<file path="src/rtl/btn_pkg.sv">
// Shared types and defaults for the push-button conditioner.
package btn_pkg;

  typedef enum logic [2:0] {
    IDLE     = 3'd0,
    DB_PRESS = 3'd1,
    HELD     = 3'd2,
    REPEAT   = 3'd3,
    DB_REL   = 3'd4
  } btn_state_e;

  // Defaults assume a 50 MHz clk: 20 ms debounce, 500 ms hold, 100 ms repeat.
  localparam int unsigned DEF_DB_CYCLES   = 1_000_000;
  localparam int unsigned DEF_HOLD_CYCLES = 25_000_000;
  localparam int unsigned DEF_REP_CYCLES  = 5_000_000;

  // Smallest counter width that can hold max(db, hold, rep) - 1.
  function automatic int unsigned min_cnt_w(input int unsigned db,
                                            input int unsigned hold,
                                            input int unsigned rep);
    int unsigned m;
    int unsigned w;
    m = db;
    if (hold > m) m = hold;
    if (rep > m) m = rep;
    w = $clog2(m);
    return (w == 0) ? 1 : w;
  endfunction

endpackage

</file>
<file path="src/rtl/btn_cond_ch.sv">
// One button channel: 2-FF synchroniser, debounce/hold/repeat FSM, registered strobes.
//
// state    | meaning
// IDLE     | released and stable
// DB_PRESS | raw went active, counting stable-press cycles
// HELD     | press accepted, counting toward the first repeat
// REPEAT   | auto-repeating, one strobe every REP_CYCLES
// DB_REL   | raw went inactive, counting stable-release cycles
module btn_cond_ch
  import btn_pkg::*;
#(
  parameter bit          ACTIVE_LOW  = 1'b1,
  parameter int unsigned DB_CYCLES   = DEF_DB_CYCLES,
  parameter int unsigned HOLD_CYCLES = DEF_HOLD_CYCLES,
  parameter int unsigned REP_CYCLES  = DEF_REP_CYCLES,
  parameter int unsigned CNT_W       = 25
) (
  input  logic clk,
  input  logic rstn,
  input  logic btn_raw_i,
  output logic level_o,
  output logic clean_o,
  output logic press_o,
  output logic release_o,
  output logic repeat_o,
  output logic event_o
);

  localparam logic             RAW_IDLE  = ACTIVE_LOW;
  localparam logic [CNT_W-1:0] DB_LAST   = CNT_W'(DB_CYCLES - 1);
  localparam logic [CNT_W-1:0] HOLD_LAST = CNT_W'(HOLD_CYCLES - 1);
  localparam logic [CNT_W-1:0] REP_LAST  = CNT_W'(REP_CYCLES - 1);

  logic [1:0]       sync_q;
  btn_state_e       state_q, state_d;
  logic [CNT_W-1:0] cnt_q, cnt_d;
  logic             level_q, level_d;
  logic             press_q, press_d;
  logic             release_q, release_d;
  logic             repeat_q, repeat_d;
  logic             event_q;
  logic             act;

  assign act = sync_q[1] ^ RAW_IDLE;

  always_ff @(posedge clk) begin
    if (!rstn) begin
      sync_q    <= {2{RAW_IDLE}};
      state_q   <= IDLE;
      cnt_q     <= '0;
      level_q   <= 1'b0;
      press_q   <= 1'b0;
      release_q <= 1'b0;
      repeat_q  <= 1'b0;
      event_q   <= 1'b0;
    end else begin
      sync_q    <= {sync_q[0], btn_raw_i};
      state_q   <= state_d;
      cnt_q     <= cnt_d;
      level_q   <= level_d;
      press_q   <= press_d;
      release_q <= release_d;
      repeat_q  <= repeat_d;
      event_q   <= press_d | repeat_d;
    end
  end

  always_comb begin
    state_d   = state_q;
    cnt_d     = cnt_q;
    level_d   = level_q;
    press_d   = 1'b0;
    release_d = 1'b0;
    repeat_d  = 1'b0;
    case (state_q)
      IDLE: begin
        if (act) begin
          state_d = DB_PRESS;
          cnt_d   = '0;
        end
      end
      DB_PRESS: begin
        if (!act) begin
          state_d = IDLE;
          cnt_d   = '0;
        end else if (cnt_q == DB_LAST) begin
          state_d = HELD;
          cnt_d   = '0;
          press_d = 1'b1;
          level_d = 1'b1;
        end else begin
          cnt_d = cnt_q + 1'b1;
        end
      end
      HELD: begin
        if (!act) begin
          state_d = DB_REL;
          cnt_d   = '0;
        end else if (cnt_q == HOLD_LAST) begin
          state_d  = REPEAT;
          cnt_d    = '0;
          repeat_d = 1'b1;
        end else begin
          cnt_d = cnt_q + 1'b1;
        end
      end
      REPEAT: begin
        if (!act) begin
          state_d = DB_REL;
          cnt_d   = '0;
        end else if (cnt_q == REP_LAST) begin
          cnt_d    = '0;
          repeat_d = 1'b1;
        end else begin
          cnt_d = cnt_q + 1'b1;
        end
      end
      DB_REL: begin
        // A bounce back to active restarts the hold timer rather than resuming it.
        if (act) begin
          state_d = HELD;
          cnt_d   = '0;
        end else if (cnt_q == DB_LAST) begin
          state_d   = IDLE;
          cnt_d     = '0;
          release_d = 1'b1;
          level_d   = 1'b0;
        end else begin
          cnt_d = cnt_q + 1'b1;
        end
      end
      default: begin
        state_d = IDLE;
        cnt_d   = '0;
        level_d = 1'b0;
      end
    endcase
  end

  assign level_o   = level_q;
  assign clean_o   = level_q ^ RAW_IDLE;
  assign press_o   = press_q;
  assign release_o = release_q;
  assign repeat_o  = repeat_q;
  assign event_o   = event_q;

endmodule

</file>
<file path="src/rtl/btn_cond.sv">
// Button conditioner top: N_BTN fully independent debounce/repeat channels.
module btn_cond
  import btn_pkg::*;
#(
  parameter int unsigned N_BTN       = 2,
  parameter bit          ACTIVE_LOW  = 1'b1,
  parameter int unsigned DB_CYCLES   = DEF_DB_CYCLES,
  parameter int unsigned HOLD_CYCLES = DEF_HOLD_CYCLES,
  parameter int unsigned REP_CYCLES  = DEF_REP_CYCLES,
  parameter int unsigned CNT_W       = min_cnt_w(DB_CYCLES, HOLD_CYCLES, REP_CYCLES)
) (
  input  logic             clk,
  input  logic             rstn,
  input  logic [N_BTN-1:0] btn_raw,
  output logic [N_BTN-1:0] btn_level,
  output logic [N_BTN-1:0] btn_clean,
  output logic [N_BTN-1:0] btn_press,
  output logic [N_BTN-1:0] btn_release,
  output logic [N_BTN-1:0] btn_repeat,
  output logic [N_BTN-1:0] btn_event
);

  for (genvar g = 0; g < int'(N_BTN); g++) begin : g_ch
    btn_cond_ch #(
      .ACTIVE_LOW  (ACTIVE_LOW),
      .DB_CYCLES   (DB_CYCLES),
      .HOLD_CYCLES (HOLD_CYCLES),
      .REP_CYCLES  (REP_CYCLES),
      .CNT_W       (CNT_W)
    ) u_ch (
      .clk       (clk),
      .rstn      (rstn),
      .btn_raw_i (btn_raw[g]),
      .level_o   (btn_level[g]),
      .clean_o   (btn_clean[g]),
      .press_o   (btn_press[g]),
      .release_o (btn_release[g]),
      .repeat_o  (btn_repeat[g]),
      .event_o   (btn_event[g])
    );
  end

endmodule

</file>
<file path="config.mk">
export PLATFORM = ihp-sg13g2
export DESIGN_NAME = btn_cond
export DESIGN_NICKNAME = d
export VERILOG_FILES = /design/src/rtl/btn_pkg.sv /design/src/rtl/btn_cond_ch.sv /design/src/rtl/btn_cond.sv
export SDC_FILE = /design/constraint.sdc
export NUM_CORES = 1
export LEC_CHECK = 0
export BUFFER_PORTS_ARGS = -buffer_cell sg13g2_buf_2
export CAP_MARGIN = 20
export CORE_MARGIN = 25
export CORE_UTILIZATION = 65
export DETAILED_ROUTE_END_ITERATION = 8
export GPL_TIMING_DRIVEN = 0
export PLACE_DENSITY_LB_ADDON = 0.12
export REMOVE_ABC_BUFFERS = 1
export SLEW_MARGIN = 20
export SYNTH_ARGS = -nofsm -noshare
export SYNTH_HDL_FRONTEND = slang
export SYNTH_HIERARCHICAL = 1
export SYNTH_SLANG_ARGS = --single-unit
</file>
<file path="constraint.sdc">
create_clock -name clk -period 2.85 [get_ports clk]
set_input_delay 0.4275 -clock clk [delete_from_list [all_inputs] [get_ports clk]]
set_output_delay 0.4275 -clock clk [all_outputs]
set_load 0.005 [all_outputs]
</file>
==> flow_metrics.env <==
export IMPL_ctsHoldBuffers=0
export IMPL_drt_pre_antenna_iters=4
export IMPL_synth_most_common_cell="dfrbpq_1"
export IMPL_synth_warning_count=5
export IMPL_layout_area_seq_um2=3430
export IMPL_ios=16
export IMPL_finalHoldViolCount=0
export IMPL_port_buffers=15
export IMPL_cts_max_level=4
export IMPL_hold_ws_ns=0.254
export IMPL_antenna_cells=0
export IMPL_skew_ns=0.00892
export IMPL_finalCritPeriodShare_pct=63.5
export IMPL_gr_usage_all_layers_pct=7.55
export IMPL_max_freq_mhz=552
export IMPL_p_per_area_nw_per_um2=249
export IMPL_startpoint_type="register"
export IMPL_crit_arrival_ns=2.03
export IMPL_crit_required_ns=3.07
export IMPL_syn2layout_area_growth_pct=15.4
export IMPL_die_h_um=156
export IMPL_end_kind="register"
export IMPL_final_setup_tns_ns=0
export IMPL_antenna_found_initial=0
export IMPL_syn_inst=467
export IMPL_grt_pass1_vias=3551
export IMPL_path_clk_slew_ns=0.03
export IMPL_die_x_um=156
export IMPL_core_area_um2=10800
export IMPL_synthFlopType="dfrbpq_1"
export IMPL_final_cells=584
export IMPL_crit_fanout=5
export IMPL_hold_class="in -> reg"
export IMPL_path_class="reg -> reg"
export IMPL_synth_top_cell_area_share_pct=46.8
export IMPL_grt_max_degree=17
export IMPL_synth_largest_area_cell="dfrbpq_1"
export IMPL_wl_metal2_mm=6.95
export IMPL_cts_tree="done"
export IMPL_wl_metal3_mm=4.58
export IMPL_synth_cell_types=32
export IMPL_max_cap_violations=0
export IMPL_drt_iter0_drc=384
export IMPL_dr_wl_metal4_mm=1.19
export IMPL_nets=580
export IMPL_placedCellCount=557
export IMPL_dp_hpwl_mm=9.62
export IMPL_vias_per_cell=6.42
export IMPL_clock_path_buffers=2
export IMPL_wire_per_inst_um=21.9
export IMPL_tap_cell_count=0
export IMPL_postCtsResizedCells=0
export IMPL_seq_area_frac_synth_pct=46.8
export IMPL_drv_fanout=1
export IMPL_slew_viol_final=0
export IMPL_grt_overflow_total=0
export IMPL_cts_setup_buffers=0
export IMPL_slew_headroom_pct=79.6
export IMPL_fin_area_um2=8450
export IMPL_post_route_min_period_ns=1.81
export IMPL_placed_area_um2=8000
export IMPL_gp_congestion=0.472
export IMPL_synthTopCellsByCount="70 x dfrbpq_1, 45 x nor2_1, 38 x nand2_1, 38 x nand3_1, 35 x nor3_1"
export IMPL_avgSynthCellArea_um2=15.7
export IMPL_finalCoreUtilization_pct=78.4
export IMPL_via_count=3750
export IMPL_rows=27
export IMPL_clk_latency_ns=0.34
export IMPL_wirelength_mm=12.8
export IMPL_drc_errors=0
export IMPL_setup_violations=0
export IMPL_violations="fanout limit"
export IMPL_cts_sinks=70
export IMPL_status="finished with violations"
export IMPL_synthTopCellsByArea="dfrbpq_1 47%, nand3_1 4.7%, nor2_1 4.5%, nor3_1 4.3%, nand2_1 3.8%"
export IMPL_worst_slew_pin_slew_ns=0.512
export IMPL_cts_made_buffers=17
export IMPL_power_leakage_uw=0.182
export IMPL_dieArea_um2=24400
export IMPL_multiInputGateArea_um2=3650
export IMPL_cts_root_buf="buf_4"
export IMPL_rsz0062_at_grt="false"
export IMPL_ant_nets=0
export IMPL_grt_pass1_wl_mm=21.3
export IMPL_layout_drive_gt1_share_pct=7.53
export IMPL_ir_worst_vdd_mv=2.42
export IMPL_n_fill_cell=474
export IMPL_syn_area_um2=7320
export IMPL_synth_seq_cells=70
export IMPL_start_util_pct=67.9
## worst max-delay path, cell delays in order (launching register included)
cell	delay (ns)
dfrbpq_1	0.21
nand4_1	0.27
nor4_2	0.29
nand4_1	0.35
a22oi_1	0.32
nand3_1	0.14
and4_1	0.11
## area by class of cell
cell class | instances | share of cell area (%)
Clock buffer | 17 | 4.64
Clock inverter | 10 | 0.644
Inverter | 22 | 1.42
Multi-Input combinational cell | 358 | 43.2
Sequential cell | 70 | 40.6
Tie cell | 70 | 6.02
Timing Repair Buffer | 37 | 3.50
## path summary, 6_finish.rpt
kind	from	end	slack, ns	cells after the start
min reg2reg	g_ch[0].u_ch/sync_q[0]$_SDFF_PN1_	g_ch[0].u_ch/sync_q[1]$_SDFF_PN1_	0.27	1
min	btn_raw[1]	g_ch[1].u_ch/sync_q[0]$_SDFF_PN1_	0.25	2
max	g_ch[0].u_ch/cnt_q[4]$_SDFFE_PN0P_	g_ch[0].u_ch/cnt_q[14]$_SDFFE_PN0P_	1.04	6
max reg2reg	g_ch[0].u_ch/cnt_q[4]$_SDFFE_PN0P_	g_ch[0].u_ch/cnt_q[14]$_SDFFE_PN0P_	1.04	6
## placed cells by master (no fill, tap or decap), types with 2 or more instances in the layout
cell      count
buf_8        16
nand3_1      38
inv_1        32
nand4_1      21
a21oi_1      19
nand2b_1     17
tiehi        70
nand2_1      38
nand3b_1      7
xnor2_1      18
and4_1        6
a21o_1        7
buf_2        15
or3_1         8
or2_1         4
and2_1        8
or4_1         3
or2_2         2
a221oi_1      2
nor3_2        2
nor4_1       13
nor3_1       35
buf_1        22
nor2_1       45
xor2_1       19
o21ai_1      20
a22oi_1       9
nor4_2        6
dfrbpq_1     70
and3_1        8
## per-stage QoR
step	setup slack (ns)	power (µW)
after global routing	0.905	2170
after CTS	1.07	2110
after floorplan	1.49	1380
after detailed placement	1.09	1410
after global placement	1.11	1400
final	1.04	2100
## where the power goes
| group | switching (µW) | total [µW] | internal [µW] |
|---|---|---|---|
| Clock | 273 | 706 | 433 |
| Sequential | 3.24 | 1330 | 1330 |
| Combinational | 45.4 | 60.5 | 15.0 |
| Total | 321 | 2100 | 1780 |
## sequential cells by signal, summed over array words and instances (netlist names)
register	flops
g_ch.u_ch/cnt_q	50
g_ch.u_ch/event_o	2
g_ch.u_ch/level_o	2
g_ch.u_ch/press_o	2
g_ch.u_ch/release_o	2
g_ch.u_ch/repeat_o	2
g_ch.u_ch/state_q	6
g_ch.u_ch/sync_q	4
## metal layers
layer | global-route usage (%) | share of wire [%]
Metal5 | 0 | 0.44
Metal2 | 21.1 | 54
Metal4 | 0.471 | 9.3
Metal3 | 10.0 | 36
## cell families (layout without fill, tap and decap cells)
logic type,count (synthesis),after routing,share of synthesized area (%)
simple gates,263,263,34.5
other cells,2,70,0.198
xor+xnor,37,37,7.34
compound gates,58,58,7.98
buf+inv,37,86,3.15
flops,70,70,46.8
(Power assumes the default switching activity.)
